## src/rtl/wr_pntrs_and_full_pkg.sv

```systemverilog
// Shared FIFO helpers: default geometry and width-generic Gray/binary conversion.
// Values up to CODE_W bits are coded; callers cast to their own pointer width.
package fifo_pkg;

    localparam int DEF_AWIDTH      = 3;
    localparam int DEF_SYNC_STAGES = 2;
    localparam int CODE_W          = 32;

    function automatic logic [CODE_W-1:0] bin2gray(input logic [CODE_W-1:0] bin);
        return bin ^ (bin >> 1);
    endfunction

    // Each binary bit is the XOR of all Gray bits at or above it.
    function automatic logic [CODE_W-1:0] gray2bin(input logic [CODE_W-1:0] gray);
        logic [CODE_W-1:0] bin;
        bin = '0;
        for (int i = 0; i < CODE_W; i++) begin
            bin[i] = ^(gray >> i);
        end
        return bin;
    endfunction

endpackage

```

## src/rtl/wr_pntrs_and_full_if.sv

```systemverilog
// Write-side bus of the dual-clock FIFO: producer request, read-pointer input,
// RAM write port and status flags.
interface wr_pntrs_and_full_if
    import fifo_pkg::*;
#(
    parameter int AWIDTH = DEF_AWIDTH
);
    logic              wr_req_i;
    logic [AWIDTH:0]   rd_pntr_gray_i;
    logic [AWIDTH-1:0] wr_pntr_o;
    logic              wr_en_o;
    logic [AWIDTH:0]   wr_pntr_gray_rd_o;
    logic              wr_full_o;
    logic [AWIDTH:0]   wr_usedw_o;
    logic              wr_almost_full_o;

    modport master (
        output wr_req_i, rd_pntr_gray_i,
        input  wr_pntr_o, wr_en_o, wr_pntr_gray_rd_o, wr_full_o, wr_usedw_o, wr_almost_full_o
    );

    modport slave (
        input  wr_req_i, rd_pntr_gray_i,
        output wr_pntr_o, wr_en_o, wr_pntr_gray_rd_o, wr_full_o, wr_usedw_o, wr_almost_full_o
    );

endinterface

```

## src/rtl/wr_pntrs_and_full_gray_sync.sv

```systemverilog
// Multi-flop synchroniser for a Gray-coded pointer crossing clock domains,
// with synchronous clear. Shared by both FIFO sides.
module gray_sync
    import fifo_pkg::*;
#(
    parameter int WIDTH  = DEF_AWIDTH + 1,
    parameter int STAGES = DEF_SYNC_STAGES
) (
    input  logic             clk,
    input  logic             sclr,
    input  logic [WIDTH-1:0] d,
    output logic [WIDTH-1:0] q
);

    logic [WIDTH-1:0] chain [STAGES];

    always_ff @(posedge clk) begin
        if (sclr) begin
            for (int i = 0; i < STAGES; i++) begin
                chain[i] <= '0;
            end
        end else begin
            chain[0] <= d;
            for (int i = 1; i < STAGES; i++) begin
                chain[i] <= chain[i-1];
            end
        end
    end

    assign q = chain[STAGES-1];

endmodule

```

## src/rtl/wr_pntrs_and_full.sv

```systemverilog
// Write-domain pointer, full and fill-level logic of the dual-clock FIFO.
// Define WR_ALMOST_FULL_EN to build the registered almost-full flag; otherwise it is tied low.
module wr_pntrs_and_full
    import fifo_pkg::*;
#(
    parameter int AWIDTH      = DEF_AWIDTH,
    parameter int SYNC_STAGES = DEF_SYNC_STAGES,
    parameter int ALMOST_FULL = 2**AWIDTH - 2
) (
    input  logic               wr_clk_i,
    input  logic               sclr_i,
    wr_pntrs_and_full_if.slave bus
);

    if (AWIDTH < 2 || SYNC_STAGES < 2 || ALMOST_FULL < 0 || ALMOST_FULL > 2**AWIDTH) begin : g_bad_params
        $error("wr_pntrs_and_full: AWIDTH/SYNC_STAGES must be >= 2 and ALMOST_FULL within 0..depth");
    end

    logic [AWIDTH:0] wr_pntr_bin;
    logic [AWIDTH:0] next_bin;
    logic [AWIDTH:0] next_gray;
    logic [AWIDTH:0] rd_gray_s;
    logic [AWIDTH:0] rd_bin_s;
    logic [AWIDTH:0] level_next;
    logic            accept;
    logic            full_next;

    gray_sync #(
        .WIDTH  (AWIDTH + 1),
        .STAGES (SYNC_STAGES)
    ) u_rd_sync (
        .clk  (wr_clk_i),
        .sclr (sclr_i),
        .d    (bus.rd_pntr_gray_i),
        .q    (rd_gray_s)
    );

    assign accept     = bus.wr_req_i & ~bus.wr_full_o;
    assign next_bin   = wr_pntr_bin + (AWIDTH+1)'(accept);
    assign next_gray  = (AWIDTH+1)'(bin2gray(CODE_W'(next_bin)));
    assign rd_bin_s   = (AWIDTH+1)'(gray2bin(CODE_W'(rd_gray_s)));
    assign level_next = next_bin - rd_bin_s;

    // Full when the write pointer is exactly one lap ahead of the synchronised read pointer.
    assign full_next = (next_gray == {~rd_gray_s[AWIDTH:AWIDTH-1], rd_gray_s[AWIDTH-2:0]});

    assign bus.wr_pntr_o = wr_pntr_bin[AWIDTH-1:0];
    assign bus.wr_en_o   = accept & ~sclr_i;

    always_ff @(posedge wr_clk_i) begin
        if (sclr_i) begin
            wr_pntr_bin           <= '0;
            bus.wr_pntr_gray_rd_o <= '0;
            bus.wr_full_o         <= 1'b0;
            bus.wr_usedw_o        <= '0;
        end else begin
            wr_pntr_bin           <= next_bin;
            bus.wr_pntr_gray_rd_o <= next_gray;
            bus.wr_full_o         <= full_next;
            bus.wr_usedw_o        <= level_next;
        end
    end

`ifdef WR_ALMOST_FULL_EN
    localparam logic [AWIDTH:0] AF_LEVEL = (AWIDTH+1)'(ALMOST_FULL);

    always_ff @(posedge wr_clk_i) begin
        if (sclr_i) begin
            bus.wr_almost_full_o <= 1'b0;
        end else begin
            bus.wr_almost_full_o <= (level_next >= AF_LEVEL);
        end
    end
`else
    assign bus.wr_almost_full_o = 1'b0;
`endif

endmodule

```

## src/flat_wrapper.sv

```systemverilog
// flat-port wrapper written by rule: the top's interface ports become plain ports
module wr_pntrs_and_full_flat import fifo_pkg::*;
#(
    parameter int AWIDTH      = DEF_AWIDTH,
    parameter int SYNC_STAGES = DEF_SYNC_STAGES,
    parameter int ALMOST_FULL = 2**AWIDTH - 2
)
  (wr_clk_i, sclr_i, bus_wr_req_i, bus_rd_pntr_gray_i, bus_wr_pntr_o, bus_wr_en_o, bus_wr_pntr_gray_rd_o, bus_wr_full_o, bus_wr_usedw_o, bus_wr_almost_full_o);
  wr_pntrs_and_full_if #(.AWIDTH(AWIDTH)) bus_i ();
  input  logic wr_clk_i;
  input  logic sclr_i;
  input wire logic [$bits(bus_i.wr_req_i)-1:0] bus_wr_req_i;
  input wire logic [$bits(bus_i.rd_pntr_gray_i)-1:0] bus_rd_pntr_gray_i;
  output wire logic [$bits(bus_i.wr_pntr_o)-1:0] bus_wr_pntr_o;
  output wire logic [$bits(bus_i.wr_en_o)-1:0] bus_wr_en_o;
  output wire logic [$bits(bus_i.wr_pntr_gray_rd_o)-1:0] bus_wr_pntr_gray_rd_o;
  output wire logic [$bits(bus_i.wr_full_o)-1:0] bus_wr_full_o;
  output wire logic [$bits(bus_i.wr_usedw_o)-1:0] bus_wr_usedw_o;
  output wire logic [$bits(bus_i.wr_almost_full_o)-1:0] bus_wr_almost_full_o;
  assign bus_i.wr_req_i = bus_wr_req_i;
  assign bus_i.rd_pntr_gray_i = bus_rd_pntr_gray_i;
  assign bus_wr_pntr_o = bus_i.wr_pntr_o;
  assign bus_wr_en_o = bus_i.wr_en_o;
  assign bus_wr_pntr_gray_rd_o = bus_i.wr_pntr_gray_rd_o;
  assign bus_wr_full_o = bus_i.wr_full_o;
  assign bus_wr_usedw_o = bus_i.wr_usedw_o;
  assign bus_wr_almost_full_o = bus_i.wr_almost_full_o;
  wr_pntrs_and_full #(.AWIDTH(AWIDTH), .SYNC_STAGES(SYNC_STAGES), .ALMOST_FULL(ALMOST_FULL)) u_core (.wr_clk_i(wr_clk_i), .sclr_i(sclr_i), .bus(bus_i));
endmodule
```

## config.mk

```make
export PLATFORM = ihp-sg13g2
export DESIGN_NAME = wr_pntrs_and_full_flat
export DESIGN_NICKNAME = d
export VERILOG_FILES = /design/src/rtl/wr_pntrs_and_full_pkg.sv /design/src/rtl/wr_pntrs_and_full_if.sv /design/src/rtl/wr_pntrs_and_full_gray_sync.sv /design/src/rtl/wr_pntrs_and_full.sv /design/src/flat_wrapper.sv
export SDC_FILE = /design/constraint.sdc
export NUM_CORES = 1
export LEC_CHECK = 0
export BUFFER_PORTS_ARGS = -buffer_cell sg13g2_buf_4
export CAP_MARGIN = 0
export CORE_MARGIN = 22
export CORE_UTILIZATION = 40
export CTS_CLUSTER_SIZE = 4
export DETAILED_ROUTE_END_ITERATION = 16
export PLACE_DENSITY = 0.62
export SLEW_MARGIN = 20
export SYNTH_ARGS = -nofsm -noshare
export SYNTH_HDL_FRONTEND = slang
export SYNTH_SLANG_ARGS = --single-unit
```

## constraint.sdc

```tcl
create_clock -name wr_clk_i -period 3.3 [get_ports wr_clk_i]
set_clock_uncertainty 0.1 [all_clocks]
set_input_delay 0.825 -clock wr_clk_i [delete_from_list [all_inputs] [get_ports wr_clk_i]]
set_output_delay 0.825 -clock wr_clk_i [all_outputs]
set_load 0.01 [all_outputs]
```

==> key figures, run 1 <==
Synth
  – Synth top area cells: dfrbpq_1, xnor2_1, nor2b_1, nor2_1, a21oi_1
  – Post-synth top area share: 49.8%
  – Synthesized flop and latch total: 20
  – Mapped Area: about 2000 µm²
  – Ys Warns: 1
  – Synth cell types: 28
  – Seq/Total Area, Yosys: ~50%
  – Synth area leader: dfrbpq_1
  – Syn_area_per_cell: between 15 and 20 µm²
  – Synthesized instance count: roughly 110

Critical path
  – CP delay by family, top: buffers and inverters
  – CP arrival: between 1 and 1.5 ns
  – WP buf/inv: 2
  – Crit Path Max Fanout: 3
  – Crit path cell chain: buf_4, nand2b_1, nor2_1, buf_4
  – Critical path endpoint category: output pin
  – CP startpoint kind: input port
  – Max incr delay on CP: roughly 0.11 ns
  – Kind of critical path: in2out
  – WP depth: 4
  – CP dominant cell by count: buf_4
  – Slowest CP cell: buf_4
  – Reg2reg path depth: 7
  – CP required: approximately 2.4 ns

CTS
  – Num CTS Buffers: 5
  – Root Driver: buf_4
  – CTS H-tree depth: 2
  – CTS tree: built
  – Setup Fix Bufs, Post-CTS: 0
  – Clk pin slew, worst setup/hold paths: ~0.040 ns
  – Hold buffer count at cts: 0
  – Clock Sinks: 20
  – Gates resized, CTS repair: 0
  – Clock Latency Late Sink: about 0.19 ns
  – Bufs on Longest Clock Path: 2

Power
  – Power Dens Cells: between 200 and 250 nW/µm²
  – Peak supply drop: about 1.3 mV
  – NetSw: 0.0952 mW
  – Clock share of power: between 10% and 20%
  – Comb pwr share: 15.1%
  – PnR Total Power: 0.545 mW
  – Switching share of power: between 15 and 20%
  – Int Pwr: approximately 0.45 mW
  – Reg power frac: between 60% and 70%
  – P_leak: ~160 nW

Drt
  – Wl on Metal2: roughly 1600 µm
  – Final wirelength: about 3000 µm
  – Post-DR vias/cell: between 5 and 6
  – Length of routed Metal4 wiring: around 110 µm
  – Vias: roughly 780
  – DRC errors left: 0
  – DR pass1 iterations: 4
  – ANT nets after route: 0
  – Iteration-0 DRC count of the detailed router: 64
  – Top layer in use: Metal4
  – Metal3 WL post-DR: 1270 µm
  – Per-cell routed wire length: around 19 µm

Place
  – Detailed-placement wirelength estimate: around 2400 µm
  – Placed cell count: 150
  – Placer Congestion: roughly 0.47
  – Port Buffers: 19
  – Placement Cell Area: 2330 µm²

Floorplan
  – Starting Density: 41.6%
  – Ports: 21
  – Vert. Die Dim: 114 µm
  – FP Rows: 18
  – Die area: roughly 13,000 µm²
  – Tap cell count: 0
  – CORE AREA: 4740 µm²
  – Die W: between 100 and 150 µm

Finish
  – Post-layout instance area: approximately 2400 µm²
  – Non-Filler Instances: approximately 160
  – Most frequent cells in the layout: buf_4, dfrbpq_1, tiehi, nor2_1, xnor2_1
  – Commonest non-fill, non-tap cell in the layout: buf_4
  – Antenna diodes: 0
  – Fillers: ~270
  – FF/Latch Area: 980 µm²
  – Final Util: 50.8%
  – Final #Nets: ~160
  – Area Growth Syn to Fin: 22.2%
  – Fraction of layout cells with a size suffix above 1: between 10% and 20%
  – Footprint of the multi-input gates: between 800 and 900 µm²

Timing
  – Hold Vio Cnt, Final: 0
  – Fin crit share: 63.0%
  – Endpoints failing setup: 0
  – Worst-margin pin slew: ~0.26 ns
  – RSZ-0062 raised after global routing: false
  – Slew Limit Fails: 0
  – Final min period: 2.08 ns
  – Max-fanout violation count: 0
  – Max frequency: about 480 MHz
  – Slew Limit Headroom: 89.7%
  – TNS Setup: 0 ns

Global routing
  – Vias in the first global route: ~800
  – First-pass GRT wire length: about 4800 µm
  – Largest net degree at the start of global routing: 9
  – GR Overflow Total: 0
  – GRT Overall Usage: roughly 3.6%
  – Initial antenna violation count: 0

Worst hold path
  – Hold crit path type: reg2reg
  – Hold Crit Depth: 1

Job
  – Max cap viols: 0

Run status
  – Status: finished clean
==> per-stage QoR <==
stage | worst slack (ns) | hold WS (ns)
after floorplan | 1.32 | 0.146
after global placement | 1.23 | 0.149
after detailed placement | 1.22 | 0.151
after CTS | 1.22 | 0.159
after global routing | 1.20 | 0.164
final | 1.22 | 0.156
==> layer usage <==
metal | GRT usage, % | vias up
Metal5 | 0 | -
Metal4 | 0.0383 | 0
Metal3 | 5.31 | 19
Metal2 | 9.47 | 312
Metal1 | - | 453
==> cell type report <==
cell class              instances  share of cell area, %
tie cells                      21                   6.33
multi-input cells              80                   35.8
flip-flops and latches         20                   40.7
clock buffers                   5                   3.02
inverters                       6                   1.43
repair buffers                 23                   12.7
==> worst paths after layout <==
check                                           from                                      end  slack [ns]
min          u_core.u_rd_sync.chain[0][0]$_SDFF_PP0_  u_core.u_rd_sync.chain[0][4]$_SDFF_PP0_        0.16
max                                     bus_wr_req_i                              bus_wr_en_o        1.22
max reg2reg         u_core.wr_pntr_bin[0]$_SDFF_PP0_      u_core.bus.wr_usedw_o[3]$_SDFF_PP0_        1.83
min reg2reg  u_core.u_rd_sync.chain[0][0]$_SDFF_PP0_  u_core.u_rd_sync.chain[0][4]$_SDFF_PP0_        0.16
==> power by group through the flow <==
stage / Combinational [mW] / Clock [mW] / Sequential (mW)
after floorplan: 0.0549 / 0 / 0.361
after global placement: 0.0823 / 0 / 0.360
after detailed placement: 0.0832 / 0 / 0.360
after CTS: 0.0836 / 0.112 / 0.356
after global routing: 0.0917 / 0.120 / 0.357
final: 0.0823 / 0.106 / 0.356
==> kinds of logic (layout without fill, tap and decap cells) <==
family	Yosys count	in the layout	share of synthesized area [%]
simple gates	45	45	20.5
flops	20	20	49.8
compound gates	17	17	9.49
xor+xnor	15	15	11.1
buf+inv	12	34	5.71
mux	3	3	2.76
other cells	2	21	0.737
==> synthesized netlist by cell type <==
cell and number:
nand2_1 3, nand4_1 3, nor2_1 15, buf_8 2, nor2b_2 1, a221oi_1 2, or2_2 1, a21oi_1 6
inv_1 5, nand3b_1 2, and2_1 1, a21o_1 3, nor2b_1 13, a21oi_2 1, tiehi 1, nor4_1 1
dfrbpq_1 20, tielo 1, nor3_2 1, mux2_1 3, xnor2_1 15, a21o_2 1, nor3_1 2, buf_2 1
inv_2 1, nand2b_1 2, buf_1 3, o21ai_1 4
==> sequential cells by signal, indices dropped and copies added, names as in the netlist <==
| signal | flops |
|---|---|
| u_core.bus.wr_usedw_o | 4 |
| u_core.bus.wr_full_o | 1 |
| u_core.wr_pntr_bin | 3 |
| u_core.u_rd_sync.chain | 8 |
| u_core.bus.wr_pntr_gray_rd_o | 4 |
Power figures use the tool's default switching activity.
==> inputs of run 2 (changes only) <==
--- a/config.mk
+++ b/config.mk
@@ -5,13 +5,14 @@
 export SDC_FILE = /design/constraint.sdc
 export NUM_CORES = 1
 export LEC_CHECK = 0
+export ABC_AREA = 1
 export BUFFER_PORTS_ARGS = -buffer_cell sg13g2_buf_4
 export CAP_MARGIN = 0
 export CORE_MARGIN = 22
 export CORE_UTILIZATION = 40
 export CTS_CLUSTER_SIZE = 4
 export DETAILED_ROUTE_END_ITERATION = 16
-export PLACE_DENSITY = 0.62
+export PLACE_DENSITY = 0.66
 export SLEW_MARGIN = 20
 export SYNTH_ARGS = -nofsm -noshare
 export SYNTH_HDL_FRONTEND = slang
==> constraint.sdc (replaced) <==
create_clock -name wr_clk_i -period 1.9 [get_ports wr_clk_i]
set_clock_uncertainty 0.1 [all_clocks]
set_input_delay 0.475 -clock wr_clk_i [delete_from_list [all_inputs] [get_ports wr_clk_i]]
set_output_delay 0.475 -clock wr_clk_i [all_outputs]
set_load 0.01 [all_outputs]
==> run 2 against run 1 <==
  * Cell count is 9.7% lower
  * Wire length is 16% lower
  * Highest routed layer unchanged
  * Critical endpoint is now u_core.bus.wr_usedw_o[3]$_SDFF_PP0_
  * Worst hold slack better by 0.0087 ns
==> key figures, run 2 <==
Worst hold path
  – Hold Crit Depth: 1 (unchanged)
  – Worst hold start: u_core.u_rd_sync.chain[0][0]$_SDFF_PP0_
  – Hold Path Sink: u_core.u_rd_sync.chain[0][4]$_SDFF_PP0_
  – Hold crit path type: reg2reg

Global routing
  – First-pass GRT wire length: 4140 µm (-14%)
  – GR Overflow Total: 0 (unchanged)
  – Largest net degree at the start of global routing: 9 (unchanged)
  – Initial antenna violation count: 0 (unchanged)
  – Vias in the first global route: 658 (-18%)
  – GRT Overall Usage: 3.29% (-0.27 points)

Floorplan
  – Tap cell count: 0 (unchanged)
  – Vert. Die Dim: 109 µm (-4.3%)
  – Die area: 11,900 µm² (-8.5%)
  – Die W: 109 µm (-4.3%)
  – CORE AREA: 4160 µm² (-12%)
  – Starting Density: 40.8% (-0.74 points)
  – FP Rows: 17 (-1)
  – Ports: 21 (unchanged)

Timing
  – Worst-margin pin slew: 0.269 ns (+0.0100 ns)
  – TNS Setup: 0 ns (unchanged)
  – Final min period: roughly 1.5 ns
  – Slew Limit Headroom: 89.3% (-0.40 points)
  – Fin crit share: around 79%
  – Max-fanout violation count: 0 (unchanged)
  – Max frequency: 668 MHz
  – Endpoints failing setup: 0 (unchanged)
  – Slew Limit Fails: 0 (unchanged)
  – Hold Vio Cnt, Final: 0 (unchanged)
  – RSZ-0062 raised after global routing: false

Finish
  – Reg with most FFs: u_core.u_rd_sync.chain
  – Final #Nets: 149 (-9.1%)
  – Most frequent cells in the layout: dfrbpq_1, tiehi, buf_4, nor2b_1
  – Area Growth Syn to Fin: 26.6%
  – Non-Filler Instances: 140 (-9.7%)
  – Antenna diodes: 0 (unchanged)
  – Largest regs: u_core.u_rd_sync.chain: 8 flops, u_core.bus.wr_pntr_gray_rd_o: 4 flops, u_core.bus.wr_usedw_o: 4 flops
  – Max reg flops: 8 (unchanged)
  – Fraction of layout cells with a size suffix above 1: 25.7% (+6.4 points)

Run status
  – Status: finished clean

Critical path
  – R2R Path End: u_core.bus.wr_usedw_o[3]$_SDFF_PP0_
  – CP required: 1.88 ns (-0.49 ns)
  – CP startpoint kind: input port
  – Kind of critical path: in2reg
  – CP delay by family, top: XOR/XNOR gates
  – Slowest CP cell: xnor2_1
  – WP buf/inv: 1 (-1)
  – Crit Path Max Fanout: 6 (+3)
  – CP arrival: 1.48 ns (+0.33 ns)
  – Worst r2r src: u_core.wr_pntr_bin[0]$_SDFF_PP0_
  – CP dominant cell by count: nand2_2
  – Internal reg-to-reg setup slack: 0.52 ns (-1.31 ns)
  – Crit path cell chain: buf_4, nand3_1, xnor2_1, xor2_1, nand2_2, nand2_2, nand2_2, a21oi_1, nor2_2
  – Reg2reg path depth: 8 (+1)
  – Max incr delay on CP: 0.27 ns (+0.16 ns)
  – Critical path endpoint category: flop

Power
  – Power Dens Cells: 400 nW/µm² (+77%)
  – Peak supply drop: 3.10 mV (+140%)
  – P_leak: 138 nW (-13%)
  – PnR Total Power: 0.860 mW (+58%)

CTS
  – Hold buffer count at cts: 0 (unchanged)
  – CTS H-tree depth: 2 (unchanged)
  – Num CTS Buffers: 5 (unchanged)
  – Clk pin slew, worst setup/hold paths: 0.05 ns (about the same)
  – Clock Latency Late Sink: 0.19 ns (about the same)
  – Clock Sinks: 20 (unchanged)
  – CTS tree: built
  – Bufs on Longest Clock Path: 2 (unchanged)
  – Root Driver: buf_2
  – Setup Fix Bufs, Post-CTS: 0 (unchanged)
  – Gates resized, CTS repair: 0 (unchanged)

Place
  – Detailed-placement wirelength estimate: 2070 µm (-15%)
  – Placed cell count: 135 (-10%)
  – Port Buffers: 19 (unchanged)
  – Placer Congestion: 0.487 (+2.8%)

Drt
  – Vias: 629 (-20%)
  – Post-DR vias/cell: 4.49 (-11%)
  – DRC errors left: 0 (unchanged)
  – Per-cell routed wire length: 18.0 µm (-6.5%)
  – ANT nets after route: 0 (unchanged)
  – Iteration-0 DRC count of the detailed router: 21 (-67%)
  – Final wirelength: 2520 µm (-16%)
  – DR pass1 iterations: 4 (unchanged)

Synth
  – Synth top area cells: dfrbpq_1, xnor2_1, nor2b_1, nand2_1, nand2_2
  – Post-synth top area share: 57.6% (+7.9 points)
  – Synthesized flop and latch total: 20 (unchanged)
  – Seq/Total Area, Yosys: 57.6% (+7.9 points)
  – Synth area leader: dfrbpq_1
  – Synth cell types: 23 (-18%)
  – Count leader, synth: dfrbpq_1
  – Mapped Area: 1700 µm² (-14%)
  – Most common library cells after synthesis: dfrbpq_1, nor2b_1, nand2_1, nor2_1
  – Syn_area_per_cell: 17.3 µm² (+0.46%)
  – Synthesized instance count: 98 (-14%)
  – Ys Warns: 1 (unchanged)
  – Synth Flop Type: dfrbpq_1

Job
  – Max cap viols: 0 (unchanged)
## run 2: cells by family (layout without fill, tap and decap cells)
logic type,count (synthesis),count (layout),synth area share (%)
other,2,21,0.854
buffers and inverters,12,35,4.48
AOI/OAI and AO/OA,8,8,4.48
xor gates and xnor gates,9,9,7.68
and+or+nand+nor,47,47,24.9
DFF,20,20,57.6
## run 2: worst max path at each step
stage | end | start | slack (ns) | cells past startpoint
after floorplan | u_core.bus.wr_usedw_o[3]$_SDFF_PP0_ | bus_wr_req_i | 0.41 | 8
after global placement | u_core.bus.wr_full_o$_SDFF_PP0_ | bus_wr_req_i | 0.27 | 9
after detailed placement | u_core.bus.wr_usedw_o[3]$_SDFF_PP0_ | bus_wr_req_i | 0.23 | 9
after CTS | u_core.bus.wr_usedw_o[3]$_SDFF_PP0_ | bus_wr_req_i | 0.42 | 9
after global routing | u_core.bus.wr_full_o$_SDFF_PP0_ | bus_wr_req_i | 0.36 | 8
final | u_core.bus.wr_usedw_o[3]$_SDFF_PP0_ | bus_wr_req_i | 0.40 | 9
## run 2: power breakdown
part	internal, mW	switching [mW]
combinational	0.0595	0.0570
sequential	0.602	0.00697
clock	0.0523	0.0820
total	0.714	0.146
## run 2: through the flow
stage	hold WS, ns	cell area [µm²]	util (%)	setup slack, ns
after global placement	0.148	2110	50.6	0.269
after detailed placement	0.152	2110	50.6	0.234
final	0.165	2150	51.7	0.403
after global routing	0.177	2150	51.7	0.363
after floorplan	0.146	1840	-	0.412
after CTS	0.168	2150	51.7	0.424
## run 2: routing by layer
layer | global-route usage [%] | part of all wire, % | routed length [µm]
Metal3 | 4.28 | 35 | 885
Metal2 | 9.59 | 62 | 1570
Metal5 | 0 | 0 | 0
Metal4 | 0 | 2.7 | 69
## run 2: cell type report
class / instances / area [µm²]
fillers: 239 / 2010
flip-flops and latches: 20 / 980
multi-input cells: 64 / 630
repair buffers: 21 / 290
tie cells: 21 / 152
inverters: 9 / 54.4
clock buffers: 5 / 45.4
==> inputs of run 3 (changes only) <==
--- a/config.mk
+++ b/config.mk
@@ -5,14 +5,14 @@
 export SDC_FILE = /design/constraint.sdc
 export NUM_CORES = 1
 export LEC_CHECK = 0
-export ABC_AREA = 1
+export ABC_AREA = 0
 export BUFFER_PORTS_ARGS = -buffer_cell sg13g2_buf_4
 export CAP_MARGIN = 0
 export CORE_MARGIN = 22
 export CORE_UTILIZATION = 40
 export CTS_CLUSTER_SIZE = 4
 export DETAILED_ROUTE_END_ITERATION = 16
-export PLACE_DENSITY = 0.66
+export PLACE_DENSITY = 0.64
 export SLEW_MARGIN = 20
 export SYNTH_ARGS = -nofsm -noshare
 export SYNTH_HDL_FRONTEND = slang
==> constraint.sdc (replaced) <==
create_clock -name wr_clk_i -period 1.3 [get_ports wr_clk_i]
set_clock_uncertainty 0.1 [all_clocks]
set_input_delay 0.325 -clock wr_clk_i [delete_from_list [all_inputs] [get_ports wr_clk_i]]
set_output_delay 0.325 -clock wr_clk_i [all_outputs]
set_load 0.01 [all_outputs]
==> run 3 against run 2 <==
  * Utilization grew 2.7 points
  * Critical path depth decreased by 1
  * Die area increased by 9.3%
  * Sequential share of layout area shrank 7.2 points
  * Design area grew 20%
  * Wire length up 28%
==> key figures, run 3 (same netlist as run 1, synthesis figures left out) <==
Floorplan
  – Tap cell count: 0 (unchanged)
  – Vert. Die Dim: 114 µm (+4.5%)
  – Die W: 114 µm (+4.5%)
  – CORE AREA: 4740 µm² (+14%)
  – Ports: 21 (unchanged)
  – Starting Density: 41.6% (+0.74 points)
  – Die area: 13,000 µm² (+9.3%)
  – FP Rows: 18 (+1)

Worst hold path
  – Hold crit path type: reg2reg

Finish
  – Most frequent cells in the layout: buf_4, buf_1, tiehi, dfrbpq_1
  – Largest regs: u_core.u_rd_sync.chain: 8 flops, u_core.bus.wr_pntr_gray_rd_o: 4 flops, u_core.bus.wr_usedw_o: 4 flops
  – Final #Nets: 184 (+23%)
  – Commonest non-fill, non-tap cell in the layout: buf_4
  – Max reg flops: 8 (unchanged)
  – Non-Filler Instances: 175 (+25%)
  – Area Growth Syn to Fin: 30.8%
  – Post-layout instance area: 2570 µm² (+20%)
  – Fraction of layout cells with a size suffix above 1: 21.1% (-4.6 points)
  – Reg with most FFs: u_core.u_rd_sync.chain
  – Antenna diodes: 0 (unchanged)

Timing
  – Endpoints failing setup: 0 (unchanged)
  – Fin crit share: 99.5%
  – Hold Vio Cnt, Final: 0 (unchanged)
  – Max frequency: about 770 MHz
  – TNS Setup: 0 ns (unchanged)
  – Worst-margin pin slew: 0.173 ns (-0.0957 ns)
  – RSZ-0062 raised after global routing: true
  – Slew Limit Fails: 0 (unchanged)
  – Slew Limit Headroom: 93.1% (+3.8 points)
  – Final min period: around 1.3 ns
  – Max-fanout violation count: 0 (unchanged)

Critical path
  – WP buf/inv: 2 (+1)
  – Max incr delay on CP: 0.17 ns (-0.10 ns)
  – Crit path cell chain: buf_4, nor2b_2, buf_1, o21ai_1, a21o_2, a21o_1, nand4_1, mux2_1
  – Kind of critical path: in2reg
  – Slowest CP cell: a21o_2
  – Crit Path Max Fanout: 4 (-2)
  – CP startpoint kind: input port
  – CP delay by family, top: compound AO/OA/AOI/OAI gates
  – CP arrival: 1.27 ns (-0.21 ns)
  – Critical path endpoint category: flop
  – CP required: 1.27 ns (-0.61 ns)

Global routing
  – Initial antenna violation count: 0 (unchanged)
  – GRT Overall Usage: 3.80% (+0.51 points)
  – Vias in the first global route: 830 (+26%)
  – GR Overflow Total: 0 (unchanged)
  – First-pass GRT wire length: 5090 µm (+23%)
  – Largest net degree at the start of global routing: 9 (unchanged)

Drt
  – ANT nets after route: 0 (unchanged)
  – Iteration-0 DRC count of the detailed router: 82 (+290%)
  – Final wirelength: 3240 µm (+28%)
  – Per-cell routed wire length: 18.5 µm (+2.7%)
  – Length of routed Metal4 wiring: 70 µm (+1.4%)
  – DRC errors left: 0 (unchanged)
  – Post-DR vias/cell: 4.95 (+10%)
  – Wl on Metal2: 1890 µm (+21%)
  – Metal3 WL post-DR: 1280 µm (+44%)
  – DR pass1 iterations: 4 (unchanged)
  – Vias: 867 (+38%)

Job
  – Max cap viols: 0 (unchanged)

Place
  – Port Buffers: 19 (unchanged)
  – Detailed-placement wirelength estimate: 2580 µm (+25%)
  – Placer Congestion: 0.476 (-2.3%)
  – Placement Cell Area: 2450 µm² (+16%)
  – Placed cell count: 165 (+22%)

CTS
  – CTS H-tree depth: 2 (unchanged)
  – CTS tree: built
  – Bufs on Longest Clock Path: 2 (unchanged)
  – Clk pin slew, worst setup/hold paths: 0.04 ns (about the same)
  – Root Driver: buf_4
  – Clock Latency Late Sink: 0.19 ns (about the same)
  – Hold buffer count at cts: 0 (unchanged)
  – Num CTS Buffers: 5 (unchanged)
  – Clock Sinks: 20 (unchanged)

Power
  – Power Dens Cells: 548 nW/µm² (+37%)
  – Peak supply drop: 5.06 mV (+63%)
  – P_leak: 148 nW (+7.2%)

Run status
  – Status: finished clean
run 3: cell count changes in the layout (fill, tap and decap cells not counted), moves of 3 or more:
cell,before,now
nand4_1,0,3
nor2_1,9,15
dfrbpq_2,0,4
buf_1,2,22
nor2b_1,10,13
inv_1,8,5
xnor2_1,8,15
mux2_1,0,3
buf_2,5,1
nand2_1,9,3
nand3_1,5,0
buf_4,19,25
dfrbpq_1,20,16
nand2_2,6,0
run 3: where the power goes:
group	internal [mW]	total, mW	switching, mW
clock	0.141	0.267	0.126
combinational	0.129	0.236	0.107
sequential	0.891	0.907	0.0161
total	1.16	1.41	0.249
run 3: layer usage:
metal | part of all wire (%) | global-route usage (%)
Metal3 | 39 | 4.97
Metal4 | 2.2 | 0
Metal5 | 0 | 0
Metal2 | 58 | 11.1
run 3: path summary, 6_finish.rpt:
check | start | endpoint | slack [ns] | cells after the start
worst max register to register | u_core.bus.wr_full_o$_SDFF_PP0_ | u_core.bus.wr_usedw_o[2]$_SDFF_PP0_ | 0.03 | 8
worst min register to register | u_core.u_rd_sync.chain[0][0]$_SDFF_PP0_ | u_core.u_rd_sync.chain[0][4]$_SDFF_PP0_ | 0.16 | 1
worst max-delay path | bus_wr_req_i | u_core.bus.wr_usedw_o[3]$_SDFF_PP0_ | 0.007 | 8
worst min-delay path | u_core.u_rd_sync.chain[0][0]$_SDFF_PP0_ | u_core.u_rd_sync.chain[0][4]$_SDFF_PP0_ | 0.16 | 1
run 3: what timing repair did:
| item | 4_1_cts | 5_1_grt |
|---|---|---|
| cloned | 0 | 0 |
| endpoints found under the setup margin | 2 | 4 |
| setup buffers | 1 | 4 |
| gates resized for setup | 0 | 6 |
| pin swaps | 1 | 9 |
| endpoints found under the hold margin | 0 | 0 |
run 3: stage by stage:
| stage | worst slack [ns] | power, mW | hold WS [ns] | utilization [%] |
|---|---|---|---|---|
| CTS | 0.00623 | 1.42 | 0.163 | 53.4 |
| global placement | -0.122 | 1.14 | 0.149 | 51.7 |
| floorplan | -0.0311 | 1.06 | 0.146 | - |
| global route | -0.0673 | 1.47 | 0.165 | 54.4 |
| detailed placement | -0.175 | 1.14 | 0.152 | 51.7 |
| finish | 0.00653 | 1.41 | 0.160 | 54.4 |
run 3: area by class of cell:
type	count	area (µm²)
Multi-Input combinational cell	80	869
Fill cell	276	2160
Timing Repair Buffer	43	459
Tie cell	21	152
Sequential cell	20	987
Clock buffer	5	72.6
Inverter	6	34.5
